<file path="src/rtl/instr_sequencer_pkg.sv">
// ============================================================================
// Module      : proc_pkg
// Description : Shared types and constants for the 16-instruction processor
//               control path (sequencer states, opcode encodings, PC width).
// Revision    : 1.0 - initial release
// ============================================================================
`default_nettype none

package proc_pkg;

    localparam int PC_W = 5;

    typedef enum logic [2:0] {
        FETCH  = 3'd0,
        DECODE = 3'd1,
        EXEC   = 3'd2,
        MEM    = 3'd3,
        WB     = 3'd4,
        HALT   = 3'd5
    } seq_state_t;

    // Opcodes 0-7 are ALU operations, 12-14 are NOPs
    localparam logic [3:0] OP_LDR  = 4'd8;
    localparam logic [3:0] OP_STR  = 4'd9;
    localparam logic [3:0] OP_B    = 4'd10;
    localparam logic [3:0] OP_BEQ  = 4'd11;
    localparam logic [3:0] OP_HALT = 4'd15;

endpackage

`default_nettype wire

</file>
<file path="src/rtl/instr_sequencer_if.sv">
// ============================================================================
// Module      : instr_sequencer_if
// Description : Control bundle between the sequencer (master) and the
//               datapath: IR fields, flags, DMEM handshake and control strobes.
// Revision    : 1.0 - initial release
// ============================================================================
`default_nettype none

interface instr_sequencer_if #(
    parameter int PC_W = 5
);
    logic [3:0]      IR_opcode;
    logic [3:0]      IR_ARd;
    logic            ALU_zero;
    logic            DMEM_ready;
    logic [PC_W-1:0] PC_out;

    logic            CNTRL_IR_load;
    logic            CNTRL_write_en_ARd;
    logic            mux_ARd_or_15_sel;
    logic            mux_ALU_or_DMEM_sel;
    logic            CNTRL_DMEM_rd;
    logic            CNTRL_DMEM_wr;
    logic [PC_W-1:0] PC_next;
    logic            halted;

    modport master (
        input  IR_opcode, IR_ARd, ALU_zero, DMEM_ready, PC_out,
        output CNTRL_IR_load, CNTRL_write_en_ARd, mux_ARd_or_15_sel,
               mux_ALU_or_DMEM_sel, CNTRL_DMEM_rd, CNTRL_DMEM_wr,
               PC_next, halted
    );

    modport slave (
        output IR_opcode, IR_ARd, ALU_zero, DMEM_ready, PC_out,
        input  CNTRL_IR_load, CNTRL_write_en_ARd, mux_ARd_or_15_sel,
               mux_ALU_or_DMEM_sel, CNTRL_DMEM_rd, CNTRL_DMEM_wr,
               PC_next, halted
    );

endinterface

`default_nettype wire

</file>
<file path="src/rtl/instr_sequencer_decode.sv">
// ============================================================================
// Module      : seq_decode
// Description : Combinational opcode classifier for the instruction sequencer.
// Revision    : 1.0 - initial release
// ============================================================================
`default_nettype none

module seq_decode
    import proc_pkg::*;
(
    input  wire logic [3:0] opcode,
    output logic            is_alu,
    output logic            is_ld,
    output logic            is_st,
    output logic            is_br,
    output logic            is_beq,
    output logic            is_halt,
    output logic            writes_rd
);

    assign is_alu    = ~opcode[3];
    assign is_ld     = (opcode == OP_LDR);
    assign is_st     = (opcode == OP_STR);
    assign is_br     = (opcode == OP_B);
    assign is_beq    = (opcode == OP_BEQ);
    assign is_halt   = (opcode == OP_HALT);
    // Unconditional register writers; BEQ depends on the sampled zero flag
    assign writes_rd = is_alu | is_ld | is_br;

endmodule

`default_nettype wire

</file>
<file path="src/rtl/instr_sequencer.sv">
// ============================================================================
// Module      : instr_sequencer
// Description : Multi-cycle FETCH/DECODE/EXEC/MEM/WB control FSM.
//               Optional retired-instruction counter: define SEQ_PERF_CNT_EN.
// Revision    : 1.0 - initial release
// ============================================================================
`default_nettype none

module instr_sequencer
    import proc_pkg::*;
#(
    parameter int NUM_INSTR = 16,
    parameter int PC_W      = proc_pkg::PC_W,
    parameter int MEM_TMO   = 15
) (
    input  wire logic          CLOCK_50,
    input  wire logic          RESET_N,
    instr_sequencer_if.master  bus
`ifdef SEQ_PERF_CNT_EN
    ,
    output logic [15:0]        retired_cnt
`endif
);

    localparam logic [2:0] S_FETCH  = FETCH;
    localparam logic [2:0] S_DECODE = DECODE;
    localparam logic [2:0] S_EXEC   = EXEC;
    localparam logic [2:0] S_MEM    = MEM;
    localparam logic [2:0] S_WB     = WB;
    localparam logic [2:0] S_HALT   = HALT;

    localparam int TMO_W = $clog2(MEM_TMO + 1);

    logic [2:0]       r_state;
    logic [2:0]       w_state_nxt;
    logic [3:0]       r_opcode;
    logic [3:0]       r_ard;
    logic             r_taken;
    logic [TMO_W-1:0] r_tmo;

    logic [3:0]       w_dec_op;
    logic             w_is_alu, w_is_ld, w_is_st, w_is_br, w_is_beq, w_is_halt;
    logic             w_writes_rd;
    logic             w_br_taken;
    logic             w_wr_en;
    logic             w_jump;
    logic [PC_W-1:0]  w_pc_inc;

    // In DECODE the live IR is classified (HALT detect); afterwards the latched copy
    assign w_dec_op = (r_state == S_DECODE) ? bus.IR_opcode : r_opcode;

    seq_decode u_decode (
        .opcode    (w_dec_op),
        .is_alu    (w_is_alu),
        .is_ld     (w_is_ld),
        .is_st     (w_is_st),
        .is_br     (w_is_br),
        .is_beq    (w_is_beq),
        .is_halt   (w_is_halt),
        .writes_rd (w_writes_rd)
    );

    assign w_br_taken = w_is_br | (w_is_beq & r_taken);
    assign w_wr_en    = w_writes_rd | (w_is_beq & r_taken);
    // Any write landing in R15 wins over PC_next inside the register file
    assign w_jump     = w_br_taken | ((w_is_alu | w_is_ld) & (r_ard == 4'hF));
    assign w_pc_inc   = (bus.PC_out == PC_W'(NUM_INSTR - 1)) ? '0
                                                             : bus.PC_out + PC_W'(1);

    always_comb begin
        w_state_nxt = r_state;
        case (r_state)
            S_FETCH:  w_state_nxt = S_DECODE;
            S_DECODE: w_state_nxt = w_is_halt ? S_HALT : S_EXEC;
            S_EXEC:   w_state_nxt = (w_is_ld | w_is_st) ? S_MEM : S_WB;
            S_MEM: begin
                if (bus.DMEM_ready)
                    w_state_nxt = S_WB;
                else if (r_tmo == TMO_W'(MEM_TMO - 1))
                    w_state_nxt = S_HALT;
            end
            S_WB:     w_state_nxt = S_FETCH;
            S_HALT:   w_state_nxt = S_HALT;
            default:  w_state_nxt = S_FETCH;
        endcase
    end

    always_ff @(posedge CLOCK_50 or negedge RESET_N) begin
        if (!RESET_N) begin
            r_state  <= S_FETCH;
            r_opcode <= '0;
            r_ard    <= '0;
            r_taken  <= 1'b0;
            r_tmo    <= '0;
        end else begin
            r_state <= w_state_nxt;
            if (r_state == S_DECODE) begin
                r_opcode <= bus.IR_opcode;
                r_ard    <= bus.IR_ARd;
            end
            if (r_state == S_EXEC)
                r_taken <= bus.ALU_zero;
            if (r_state == S_MEM)
                r_tmo <= r_tmo + TMO_W'(1);
            else
                r_tmo <= '0;
        end
    end

    // Outputs are gated by RESET_N so an asserted reset clears them in the same cycle
    always_comb begin
        bus.CNTRL_IR_load       = 1'b0;
        bus.CNTRL_write_en_ARd  = 1'b0;
        bus.mux_ARd_or_15_sel   = 1'b0;
        bus.mux_ALU_or_DMEM_sel = 1'b0;
        bus.CNTRL_DMEM_rd       = 1'b0;
        bus.CNTRL_DMEM_wr       = 1'b0;
        bus.halted              = 1'b0;
        bus.PC_next             = bus.PC_out;
        if (!RESET_N) begin
            bus.PC_next = '0;
        end else begin
            case (r_state)
                S_FETCH: bus.CNTRL_IR_load = 1'b1;
                S_MEM: begin
                    bus.CNTRL_DMEM_rd = w_is_ld;
                    bus.CNTRL_DMEM_wr = w_is_st;
                end
                S_WB: begin
                    bus.CNTRL_write_en_ARd  = w_wr_en;
                    bus.mux_ARd_or_15_sel   = w_br_taken;
                    bus.mux_ALU_or_DMEM_sel = w_is_ld;
                    bus.PC_next             = w_jump ? bus.PC_out : w_pc_inc;
                end
                S_HALT:  bus.halted = 1'b1;
                default: ;
            endcase
        end
    end

`ifdef SEQ_PERF_CNT_EN
    logic [15:0] r_retired_cnt;

    always_ff @(posedge CLOCK_50 or negedge RESET_N) begin
        if (!RESET_N)
            r_retired_cnt <= '0;
        else if ((r_state == S_WB) && (r_retired_cnt != 16'hFFFF))
            r_retired_cnt <= r_retired_cnt + 16'd1;
    end

    assign retired_cnt = r_retired_cnt;
`endif

endmodule

`default_nettype wire

</file>
<file path="src/flat_wrapper.sv">
// flat-port wrapper written by rule: the top's interface ports become plain ports
module instr_sequencer_flat import proc_pkg::*;
#(
    parameter int NUM_INSTR = 16,
    parameter int PC_W      = proc_pkg::PC_W,
    parameter int MEM_TMO   = 15
)
  (CLOCK_50, RESET_N, bus_IR_opcode, bus_IR_ARd, bus_ALU_zero, bus_DMEM_ready, bus_PC_out, bus_CNTRL_IR_load, bus_CNTRL_write_en_ARd, bus_mux_ARd_or_15_sel, bus_mux_ALU_or_DMEM_sel, bus_CNTRL_DMEM_rd, bus_CNTRL_DMEM_wr, bus_PC_next, bus_halted);
  instr_sequencer_if #(.PC_W(PC_W)) bus_i ();
  input  wire logic CLOCK_50;
  input  wire logic RESET_N;
  input wire logic [$bits(bus_i.IR_opcode)-1:0] bus_IR_opcode;
  input wire logic [$bits(bus_i.IR_ARd)-1:0] bus_IR_ARd;
  input wire logic [$bits(bus_i.ALU_zero)-1:0] bus_ALU_zero;
  input wire logic [$bits(bus_i.DMEM_ready)-1:0] bus_DMEM_ready;
  input wire logic [$bits(bus_i.PC_out)-1:0] bus_PC_out;
  output wire logic [$bits(bus_i.CNTRL_IR_load)-1:0] bus_CNTRL_IR_load;
  output wire logic [$bits(bus_i.CNTRL_write_en_ARd)-1:0] bus_CNTRL_write_en_ARd;
  output wire logic [$bits(bus_i.mux_ARd_or_15_sel)-1:0] bus_mux_ARd_or_15_sel;
  output wire logic [$bits(bus_i.mux_ALU_or_DMEM_sel)-1:0] bus_mux_ALU_or_DMEM_sel;
  output wire logic [$bits(bus_i.CNTRL_DMEM_rd)-1:0] bus_CNTRL_DMEM_rd;
  output wire logic [$bits(bus_i.CNTRL_DMEM_wr)-1:0] bus_CNTRL_DMEM_wr;
  output wire logic [$bits(bus_i.PC_next)-1:0] bus_PC_next;
  output wire logic [$bits(bus_i.halted)-1:0] bus_halted;
  assign bus_i.IR_opcode = bus_IR_opcode;
  assign bus_i.IR_ARd = bus_IR_ARd;
  assign bus_i.ALU_zero = bus_ALU_zero;
  assign bus_i.DMEM_ready = bus_DMEM_ready;
  assign bus_i.PC_out = bus_PC_out;
  assign bus_CNTRL_IR_load = bus_i.CNTRL_IR_load;
  assign bus_CNTRL_write_en_ARd = bus_i.CNTRL_write_en_ARd;
  assign bus_mux_ARd_or_15_sel = bus_i.mux_ARd_or_15_sel;
  assign bus_mux_ALU_or_DMEM_sel = bus_i.mux_ALU_or_DMEM_sel;
  assign bus_CNTRL_DMEM_rd = bus_i.CNTRL_DMEM_rd;
  assign bus_CNTRL_DMEM_wr = bus_i.CNTRL_DMEM_wr;
  assign bus_PC_next = bus_i.PC_next;
  assign bus_halted = bus_i.halted;
  instr_sequencer #(.NUM_INSTR(NUM_INSTR), .PC_W(PC_W), .MEM_TMO(MEM_TMO)) u_core (.CLOCK_50(CLOCK_50), .RESET_N(RESET_N), .bus(bus_i));
endmodule
</file>
<file path="config.mk">
export PLATFORM = asap7
export DESIGN_NAME = instr_sequencer_flat
export DESIGN_NICKNAME = d
export VERILOG_FILES = /design/src/rtl/instr_sequencer_pkg.sv /design/src/rtl/instr_sequencer_if.sv /design/src/rtl/instr_sequencer_decode.sv /design/src/rtl/instr_sequencer.sv /design/src/flat_wrapper.sv
export SDC_FILE = /design/constraint.sdc
export NUM_CORES = 1
export LEC_CHECK = 0
export BUFFER_PORTS_ARGS = -buffer_cell BUFx2_ASAP7_75t_R
export CAP_MARGIN = 10
export CORE_UTILIZATION = 35
export CORNER = BC
export CTS_BUF_LIST = BUFx4_ASAP7_75t_R BUFx8_ASAP7_75t_R
export DETAILED_ROUTE_END_ITERATION = 10
export PLACE_DENSITY = 0.68
export SYNTH_ARGS = -nofsm -noshare
export SYNTH_HDL_FRONTEND = slang
export SYNTH_SLANG_ARGS = --single-unit
</file>
<file path="constraint.sdc">
# times in ps, capacitances in fF
create_clock -name CLOCK_50 -period 300 [get_ports CLOCK_50]
set_input_delay 60 -clock CLOCK_50 [delete_from_list [all_inputs] [get_ports CLOCK_50]]
set_output_delay 60 -clock CLOCK_50 [all_outputs]
set_load 2 [all_outputs]
</file>
**Yosys cells after proc, flatten, opt, wreduce, memory -nomap -nowiden**

Cells that the tools add are included.
Widths: inputs -> output; s select.

- Output and inout bits: 12
- Flip-flop bits (word level): 16
- Bits of input ports: 17

- Add/subtract/negate cells: 2
- Reduce and logical (&&, ||, !) cells: 1
- Bitwise logic cells: 9
- Equality and inequality tests: 14
- Mux-type cells: 25

Operator list:

| kind | count |
|---|---|
| $eq 4x4->1 const B | 7 |
| $mux 5 | 4 |
| $pmux 3 s5 | 1 |
| $mux 1 | 14 |
| $mux 3 | 4 |
| $mux 4 | 2 |
| $eq 3x2->1 const B | 2 |
| $eq 3x3->1 const B | 2 |
| $or 1x1->1 | 6 |
| $add 5x1->5 const B | 1 |
| $eq 5x4->1 const B | 1 |
| $add 4x1->4 const B | 1 |
| $eq 3x1->1 const B | 1 |
| $logic_not 3->1 | 1 |
| $ne 3x2->1 const B | 1 |
| $and 1x1->1 | 2 |
| $not 1->1 | 1 |

**Longest topological paths before layout**

Gate-level depths: netlist of the first run.

- Depth after elaboration: 9
- Depth in mapped cells: 9

**Hierarchy**

A second synthesis of the first run with hierarchy kept.

- Cell total of the unflattened synthesis: 108
- Area, all modules: 15.105 µm²

Modules (own cells, without submodules):

| module | times used | seq. area each (µm²) | cells each | area an instance (µm²) |
|---|---|---|---|---|
| instr_sequencer | 1 | 6.065 | 98 | 14.216 |
| seq_decode | 1 | 0.000 | 10 | 0.889 |

**Least setup slack after synthesis of the first run**

Ideal clock, no wire load.

- Path kind: flip-flop to output port
- Start: register u_core.r_state[1]
- End: output port bus_PC_next[4]
- Cell stages (with the launch flop): 9
- Buffers on the path: 2
- Arrival time: 189.1 ps
- Setup slack: 50.9 ps
- Cells stage by stage: DFFASRHQNx1 -> BUFx6f -> AND2x2 -> AO21x1 -> AO32x1 -> AO21x2 -> BUFx6f -> NAND2x1 -> OA211x2

- Longest elaborated chain between the ends: 9
- Elaborated cells between the ends (all ways): 15
- Those cells by class: eq/ne: 5; mux: 4; bitwise: 6

RTL lines:

| element | line | text |
|---|---|---|
| start: declaration | instr_sequencer.sv:34 | `logic [2:0] r_state;` |
| start signal: assignment | instr_sequencer.sv:96 | `r_state <= w_state_nxt;` |
| $eq 3x1->1 | instr_sequencer.sv:50 | `assign w_dec_op = (r_state == S_DECODE) ? bus.IR_opcode : r_opcode;` |
| $mux 4 | instr_sequencer.sv:50 |  |
| $eq 4x4->1 (tied with other cells) | instr_sequencer_decode.sv:25 | `assign is_beq = (opcode == OP_BEQ);` |
| $and 1x1->1 / $or 1x1->1 (equally long branches) | instr_sequencer.sv:63, instr_sequencer.sv:66 |  |
| $or 1x1->1 / $and 1x1->1 (equally long branches) | instr_sequencer.sv:63, instr_sequencer.sv:66 |  |
| $or 1x1->1 | instr_sequencer.sv:66 | `assign w_jump = w_br_taken \| ((w_is_alu \| w_is_ld) & (r_ard == 4'hF));` |
| $mux 5 | instr_sequencer.sv:133 | `bus.PC_next = w_jump ? bus.PC_out : w_pc_inc;` |
| $mux 5 * | instr_sequencer.sv:123 | `case (r_state)` |
| $mux 5 * | instr_sequencer.sv:120 | `if (!RESET_N) begin` |
| end: declaration | flat_wrapper.sv:23 | `output wire logic [$bits(bus_i.PC_next)-1:0] bus_PC_next;` |

Mark *: on every way between the ends. The rest lies on a longest branch, timed or not.

**Worst setup path in the final report of the first run**

Ends and elaborated chain as after synthesis.

==> impl_metrics.ini, run 1 <==
[timing]
timing.final.crit_share_pct = 100.9
worstMarginPinSlew_ps = 79.57
final_max_slew_viol_count = 0
fmax_mhz = 3304
worst_clock_skew_ps = 1.543
worst_slack_setup_final_ps = -2.686
hold_viol_final = 0
timing.final.setup_violations = 3
slew_headroom_pct = 75.13
final.min_clock_period_ps = 302.7
rsz0062_at_grt = yes

[floorplan]
starting_density_of_the_core_pct = 37.20
die_width_um = 8.818
io-pin-count = 29
core-area_sq_um = 43.74
placement_rows = 24
die_h_um = 8.818
fp.dieArea_sq_um = 77.76

[clock_network]
number_of_clock_buffers_inserted_by_tritoncts = 3
clkLatencyLatePin_ps = 38
clk_path_buf_depth = 2
clk_root_buffer_cell = BUFx4_ASAP7_75t_R
clk_transition_reported_paths_ps = 14
cts.sink_count = 16
cts_hold_repair.buffers = 0
cts_tree = done
htreeDepth = 1

[detailed_routing]
totalWireLength_um = 339
detail_route.wl_per_cell_um = 1.480
vias = 1351
remaining_drc_errors = 0
final_antenna_net_count = 0
detail_route.iter0.violations = 67
drt-pass1-iter-count = 3
via_density_per_instance = 5.900

[placed_design]
gpl.final_weighted_congestion = 0.4987
post_dp_cell_area_sq_um = 19.87
dp_slack_ps = 24.32
post-dp-hpwl_um = 261.7
port-buffer-count = 28

[final_layout]
antennaDiodeCount = 0
final_layout_size_suffix_gt1_share_pct = 45.30
layout.nets = 199
layout-area-overhead-vs-synth_pct = 31.72
final_design_area_no_fill_sq_um = 21.43

[yosys]
netlist.area_leader.share_pct = 37.28
syn_area_sq_um = 16.27
yosys.cell_types.count = 31
synth_top_cell_by_area = DFFASRHQNx1_ASAP7_75t_R
synth.yosys.warnings = 1
yosysSeqAreaShare_pct = 37.28
synth_area_leaders = DFFASRHQNx1_ASAP7_75t_R, AND2x2_ASAP7_75t_R, AND3x1_ASAP7_75t_R
syn_avg_cell_area_sq_um = 0.1271
synth_cells = 128
postSynthRegisterBits = 16

[worst_setup_path]
crit_path_start_kind = flip-flop
crit_required_ps = 240
worstSetupPathType = reg -> out
timing.critical_path.arrival_ps = 243
worstSetupEndpointType = output port
worst_path_maximum_fanout = 8

[power]
power.clock.fraction_pct = 11.9
pwr_density_cell_nw_per_um2 = 25450
leakagePower_uw = 0.01128
switching_fraction_of_total_power_pct = 40.42
share_seq_of_total_power_pct = 27.0
power_report.internal_total_uw = 325.0
peakVddDrop_uv = 5001
switch_pwr_uw = 220.5
power.share.combinational_pct = 61.0

[global_routing]
grt_start_max_net_pins = 27
grt.overflow.total = 0
first_global_vias = 1351
global_route.usage.total_pct = 5.807
wire_length_of_the_first_global_routing_pass_um = 587

[status]
outcome = complete, but fails checks
violations_in_the_final_reports = setup timing

[run]
drv_cap = 0

[min_path]
hold_class = in -> async
## per-layer routing
metal  wire [um]  up-vias  global-route usage (%)
M1             -      530                       -
M4            37       17                   1.650
M3           158       83                   10.82
M7             0        -                       0
M6             0        0                       0
M2           130      721                   13.59
M5            13        0                   2.339
## Yosys cell counts (all sizes together)
cell type and number:
AND2 14, AND3 12, AND4 6, AND5 2
AO21 15, AO221 1, AO32 1, AOI21 3
AOI211 1, BUF 7, DFFASRHQN 16, INV 17
NAND2 7, NOR2 3, OA21 6, OA211 2
OAI21 3, OR2 1, OR3 4, OR4 3
OR5 1, TIEHI 1, XOR2 2
## per-stage QoR
stage / hold slack [ps] / setup TNS (ps) / utilization, % / power [uW] / cells
after detailed placement: 48.57 / 0 / 45.43 / 430.9 / 215
after CTS: 31.89 / -0.9872 / 48.90 / 542.7 / 229
after floorplan: 43.10 / 0 / - / 409.4 / 143
after global placement: 48.56 / 0 / 45.43 / 427.2 / 215
after global routing: 29.32 / -48.41 / 49.00 / 564.4 / 229
final: 29.35 / -5.949 / 49.00 / 545.5 / 229
## flip-flops by register name (all words and copies together), names as in the netlist
register,count
u_core.r_ard,4
u_core.r_opcode,4
u_core.r_tmo,4
u_core.r_state,3
u_core.r_taken,1
## repair_timing
| item | CTS | global route |
|---|---|---|
| setup endpoints to repair | 5 | 9 |
| setup buffers | 10 | 0 |
| gates resized for setup | 7 | 3 |
| pin swaps | 9 | 1 |
## worst max-delay path, stage by stage (launching register included)
cell and delay [ps]:
DFFASRHQNx1_ASAP7_75t_R 50, BUFx3_ASAP7_75t_R 20, AND2x4_ASAP7_75t_R 15, AO21x1_ASAP7_75t_R 20
AO32x1_ASAP7_75t_R 23, AO21x2_ASAP7_75t_R 26, NAND2x1_ASAP7_75t_R 14, OA211x2_ASAP7_75t_R 20
BUFx3_ASAP7_75t_R 14
## power by group through the flow
| stage | sequential (uW) | combinational [uW] | clock [uW] |
|---|---|---|---|
| 2_1_floorplan | 142 | 267 | 0 |
| 3_3_place_gp | 155 | 272 | 0 |
| 3_5_place_dp | 155 | 276 | 0 |
| 4_1_cts | 148 | 329 | 66.1 |
| 5_1_grt | 150 | 347 | 68.2 |
| 6_report | 148 | 333 | 65.0 |
## layout by cell type, fill, tap and decap left out, drive strengths merged, types with 3 or more instances in the layout
master | Yosys | routed
BUF | 7 | 45
AO21 | 15 | 15
TIEHI | 1 | 16
AND4 | 6 | 6
OAI21 | 3 | 3
NOR2 | 3 | 3
OA21 | 6 | 6
NAND2 | 7 | 7
AOI21 | 3 | 3
AND3 | 12 | 12
INV | 17 | 17
OR3 | 4 | 4
OR4 | 3 | 3
DFFASRHQN | 16 | 16
AND2 | 14 | 14
## final timing paths
path | slack [ps] | start | depth (start not counted) | endpoint
worst min-delay path | 29 | RESET_N | 1 | u_core.r_opcode[0]
min in group CLOCK_50 | 34 | bus_IR_ARd[1] | 2 | u_core.r_ard[1]
worst max register to register | 93 | u_core.r_state[1] | 8 | u_core.r_state[0]
worst min register to register | 49 | u_core.r_ard[0] | 2 | u_core.r_ard[0]
worst max-delay path | -3 | u_core.r_state[1] | 8 | bus_PC_next[4]
max in group asynchronous | 251 | RESET_N | 1 | u_core.r_opcode[2]
## kinds of logic after synthesis
group,count (synthesis),synth area share [%]
buffers and inverters,24,9.857
xor gates and xnor gates,2,1.971
other,1,0.2688
DFF,16,37.28
and+or+nand+nor,53,30.11
AOI/OAI and AO/OA,32,20.52
## area by class of cell
| type | count | area, sq um |
|---|---|---|
| Inverter | 17 | 0.8748 |
| Tap cell | 48 | 1.400 |
| Sequential cell | 16 | 6.065 |
| Tie cell | 16 | 0.6998 |
| Fill cell | 232 | 22.31 |
| Multi-Input combinational cell | 87 | 8.631 |
| Clock buffer | 4 | 0.4811 |
| Timing Repair Buffer | 41 | 3.281 |
(Power assumes the default switching activity.)
==> run 2: changes to the inputs <==
CTS_BUF_LIST = unset   (was BUFx4_ASAP7_75t_R BUFx8_ASAP7_75t_R)
==> impl_metrics.ini, run 2 (synthesis results as in run 1) <==
[status]
outcome = complete, but fails checks
violations_in_the_final_reports = setup timing

[worst_setup_path]
timing.critical_path.slowest_cell_delay_ps = 52
worst_path_maximum_fanout = 8
critical_path_buf_inv_count = 2
worstSetupEndpointType = output port
crit_required_ps = 240
timing.critical_path.arrival_ps = 240
crit_path_start_kind = flip-flop
critical_path.startpoint = u_core.r_state[1]
worstSetupPathType = reg -> out
critical_path.top_delay_family = compound AO/OA/AOI/OAI gates
beginning_of_the_worst_register_to_register_path = u_core.r_state[2]
timing.critical_path.cells = BUFx3 > AND2x4 > AO21x1 > AO32x1 > AO21x2 > NAND2x1 > OA211x2 > BUFx3
cpMostUsedCell = BUFx3_ASAP7_75t_R
reg2reg_setup_slack_ps = 90
slowest_stage_cell_cp = DFFASRHQNx1_ASAP7_75t_R

[global_routing]
first_global_vias = 1342
grt_start_max_net_pins = 27
wire_length_of_the_first_global_routing_pass_um = 581
grt.overflow.total = 0
global_route.usage.total_pct = 5.722

[timing]
worst_clock_skew_ps = 2.186
timing.hold.ws_ps = 32.99
worst_slack_setup_final_ps = -0.1774
worstMarginPinSlew_ps = 79.66
final.min_clock_period_ps = 300.2
final_max_slew_viol_count = 0
fmax_mhz = 3331
timing.final.crit_share_pct = 100.1
timing.final.setup_violations = 1
slew_headroom_pct = 75.11
hold_viol_final = 0
rsz0062_at_grt = yes

[floorplan]
io-pin-count = 29
die_width_um = 8.818
fp.dieArea_sq_um = 77.76
die_h_um = 8.818
placement_rows = 24
core-area_sq_um = 43.74
starting_density_of_the_core_pct = 37.20

[detailed_routing]
final_antenna_net_count = 0
m4_length_um = 35
drt-pass1-iter-count = 2
route.m3.wl_um = 155
vias = 1353
detail_route.iter0.violations = 60
via_density_per_instance = 5.987
wl_m2_um = 133
totalWireLength_um = 339
remaining_drc_errors = 0
detail_route.wl_per_cell_um = 1.500

[placed_design]
port-buffer-count = 28
post-dp-hpwl_um = 261.7
dp_slack_ps = 24.32
gpl.final_weighted_congestion = 0.4987

[min_path]
hold_class = in -> async

[final_layout]
final_layout_size_suffix_gt1_share_pct = 44.38
layout.nets = 196
antennaDiodeCount = 0
layout-area-overhead-vs-synth_pct = 29.66
top_regs = u_core.r_ard: 4 flops, u_core.r_opcode: 4 flops, u_core.r_tmo: 4 flops
final_common_cell = BUFx2_ASAP7_75t_R
fillerInstances = 237
most-common-layout-cells = BUFx2_ASAP7_75t_R, DFFASRHQNx1_ASAP7_75t_R, TIEHIx1_ASAP7_75t_R, BUFx3_ASAP7_75t_R, AND2x2_ASAP7_75t_R

[clock_network]
clk_path_buf_depth = 2
cts_tree = done
number_of_clock_buffers_inserted_by_tritoncts = 3
htreeDepth = 1
clk_transition_reported_paths_ps = 21
clk_root_buffer_cell = BUFx2_ASAP7_75t_R
clkLatencyLatePin_ps = 32
cts.sink_count = 16

[run]
drv_cap = 0

[power]
peakVddDrop_uv = 4522
pwr_density_cell_nw_per_um2 = 24840
leakagePower_uw = 0.01096
## run 2: cell count changes in the layout (fill, tap and decap cells not counted), sizes merged
cell	change
BUF	-3
## run 2: path summary, 6_finish.rpt
check                                      to  cells past startpoint
min                        u_core.r_opcode[0]                      1
max in group asynchronous  u_core.r_opcode[2]                      1
min in group CLOCK_50         u_core.r_ard[1]                      2
min reg2reg                   u_core.r_ard[0]                      2
max reg2reg                 u_core.r_state[0]                      7
max                            bus_PC_next[4]                      8
## run 2: repair_timing
item	in CTS	in global routing
setup endpoints to repair	5	7
pin swaps	5	1
resized for setup	3	6
hold buffers	0	0
setup buffers	7	0
## run 2: layout make-up
class | count | area, sq um | area share [%]
Multi-Input combinational cell | 87 | 8.675 | 41.12
Sequential cell | 16 | 6.065 | 28.75
Timing Repair Buffer | 38 | 2.989 | 14.17
Tap cell | 48 | 1.400 | 6.634
Inverter | 17 | 0.8748 | 4.147
Tie cell | 16 | 0.6998 | 3.317
Clock buffer | 4 | 0.3937 | 1.866
## run 2: metrics by stage
stage                     instances  util, %  total power (uW)  setup TNS (ps)  instance area (sq um)
after floorplan                 143        -             409.4               0                  16.93
after global placement          215    45.43             427.2               0                  19.87
after detailed placement        215    45.43             430.9               0                  19.87
after CTS                       226    47.93             517.6               0                  20.97
after global routing            226    48.23             541.7          -34.77                  21.10
final                           226    48.23             524.1         -0.1774                  21.10
## run 2: layer usage
metal | part of all wire, % | global-route usage [%] | vias up
M7 | 0 | 0 | -
M5 | 3.8 | 2.339 | 0
M2 | 39 | 13.25 | 723
M4 | 10 | 1.650 | 14
M1 | - | - | 524
M3 | 46 | 10.74 | 92
M6 | 0 | 0 | 0
## run 2: where the power goes
group	total, uW	switching [uW]	internal, uW
Sequential	147	26.4	121
Clock	54.6	26.1	28.5
Combinational	323	167	155
Total	524	220	304
==> run 3: changes to the inputs <==
BUFFER_PORTS_ARGS = -buffer_cell BUFx3_ASAP7_75t_R   (was -buffer_cell BUFx2_ASAP7_75t_R)
==> impl_metrics.ini, run 3 (synthesis results as in run 1) <==
[power]
leakagePower_uw = 0.01135
pwr_density_cell_nw_per_um2 = 24350
share_seq_of_total_power_pct = 28.7
peakVddDrop_uv = 4623
switching_fraction_of_total_power_pct = 41.46
power_report.internal_total_uw = 303.2
switch_pwr_uw = 214.7
power.share.combinational_pct = 60.7
power.clock.fraction_pct = 10.6

[worst_setup_path]
timing.critical_path.cells = BUFx3 > OR5x1 > AO32x1 > AO21x2 > AND4x1 > AO21x2 > BUFx3
critical_path_buf_inv_count = 2
slowest_stage_cell_cp = DFFASRHQNx1_ASAP7_75t_R
crit_path_start_kind = flip-flop
worstSetupPathType = reg -> out
critical_path.top_delay_family = compound AO/OA/AOI/OAI gates
timing.critical_path.arrival_ps = 237
worst_path_maximum_fanout = 8
worstSetupEndpointType = output port
crit_required_ps = 240
reg2reg_setup_slack_ps = 100
timing.critical_path.slowest_cell_delay_ps = 52

[final_layout]
layoutNonFillerInstCount = 225
fillerInstances = 243
antennaDiodeCount = 0
most-common-layout-cells = BUFx3_ASAP7_75t_R, DFFASRHQNx1_ASAP7_75t_R, TIEHIx1_ASAP7_75t_R, INVx1_ASAP7_75t_R, AND2x2_ASAP7_75t_R
top_regs = u_core.r_ard: 4 flops, u_core.r_opcode: 4 flops, u_core.r_tmo: 4 flops
final_core_util_pct = 48.63
final_common_cell = BUFx3_ASAP7_75t_R
final_layout_size_suffix_gt1_share_pct = 42.94
layout-area-overhead-vs-synth_pct = 30.74
layout.nets = 195

[run]
drv_cap = 0

[clock_network]
cts_hold_repair.buffers = 0
clk_root_buffer_cell = BUFx2_ASAP7_75t_R
cts.sink_count = 16
clk_path_buf_depth = 2
cts_tree = done
clkLatencyLatePin_ps = 32
htreeDepth = 1
clk_transition_reported_paths_ps = 21
number_of_clock_buffers_inserted_by_tritoncts = 3

[timing]
worst_clock_skew_ps = 2.427
final_max_slew_viol_count = 0
sum_of_negative_setup_slack_ps = 0
worstMarginPinSlew_ps = 53.30
timing.final.crit_share_pct = 99.07
rsz0062_at_grt = yes
final.min_clock_period_ps = 297.2
worst_slack_setup_final_ps = 2.777
hold_viol_final = 0
timing.hold.ws_ps = 28.85
fmax_mhz = 3364
slew_headroom_pct = 83.34
timing.final.setup_violations = 0

[placed_design]
place_inst = 214
post-dp-hpwl_um = 265.3
port-buffer-count = 28
dp_slack_ps = 22.91
gpl.final_weighted_congestion = 0.4931

[global_routing]
wire_length_of_the_first_global_routing_pass_um = 559
first_global_vias = 1286
grt.overflow.total = 0
global_route.usage.total_pct = 5.629
grt_start_max_net_pins = 27

[detailed_routing]
final_antenna_net_count = 0
detail_route.wl_per_cell_um = 1.511
drt-pass1-iter-count = 4
vias = 1318
via_density_per_instance = 5.858
detail_route.iter0.violations = 39
remaining_drc_errors = 0
totalWireLength_um = 340

[floorplan]
core-area_sq_um = 43.74
io-pin-count = 29
starting_density_of_the_core_pct = 37.20
die_h_um = 8.818
die_width_um = 8.818
fp.dieArea_sq_um = 77.76
placement_rows = 24

[min_path]
hold_class = in -> async

[status]
outcome = completed
## run 3: final cells by class
class	count	area, sq um	area share, %
multi-input cells	87	8.617	40.51
flip-flops and latches	16	6.065	28.51
repair buffers	37	3.237	15.22
well taps	48	1.400	6.580
inverters	17	0.8602	4.044
tie cells	16	0.6998	3.290
clock buffers	4	0.3937	1.851
## run 3: power by group through the flow
stage | clock network [uW] | logic [uW] | registers [uW]
floorplan | 0 | 267 | 142
global placement | 0 | 272 | 156
detailed placement | 0 | 275 | 156
CTS | 55.4 | 303 | 148
global route | 57.8 | 328 | 151
finish | 54.7 | 314 | 149
## run 3: path summary, 6_finish.rpt
check	from	depth (start not counted)	endpoint
max	u_core.r_state[0]	7	bus_PC_next[2]
min	RESET_N	1	u_core.r_taken
max reg2reg	u_core.r_state[0]	7	u_core.r_state[0]
min reg2reg	u_core.r_ard[0]	2	u_core.r_ard[0]
max in group asynchronous	RESET_N	1	u_core.r_tmo[3]
min in group CLOCK_50	bus_IR_ARd[1]	2	u_core.r_ard[1]
## run 3: metal layers
layer | GRT usage (%) | vias to the layer above | routed length, um
M1 | - | 522 | -
M2 | 12.34 | 700 | 132
M3 | 11.19 | 82 | 162
M4 | 1.597 | 14 | 32
M5 | 2.283 | 0 | 12
M6 | 0 | 0 | 0
M7 | 0 | - | 0
## run 3: what timing repair did
action                                  CTS  global route
resized for setup                         1             1
setup buffers                             5             2
hold endpoints to repair                  0             0
pin swaps                                 2             9
gates cloned                              0             0
endpoints found under the setup margin    5             5
## run 3: worst register-to-register path: cells and delay by family (launching register included)
kind / cells / stage delay (ps)
buffers and inverters: 2 / 36
flip-flops: 1 / 52
AND/OR/NAND/NOR: 3 / 60
AO/OA/AOI/OAI: 2 / 42
## run 3: per-stage QoR
stage / cell area (sq um) / total power, uW
finish: 21.27 / 517.9
global route: 21.27 / 536.5
CTS: 21.04 / 506.1
detailed placement: 20.19 / 431.2
global placement: 20.19 / 428.3
floorplan: 16.93 / 409.4
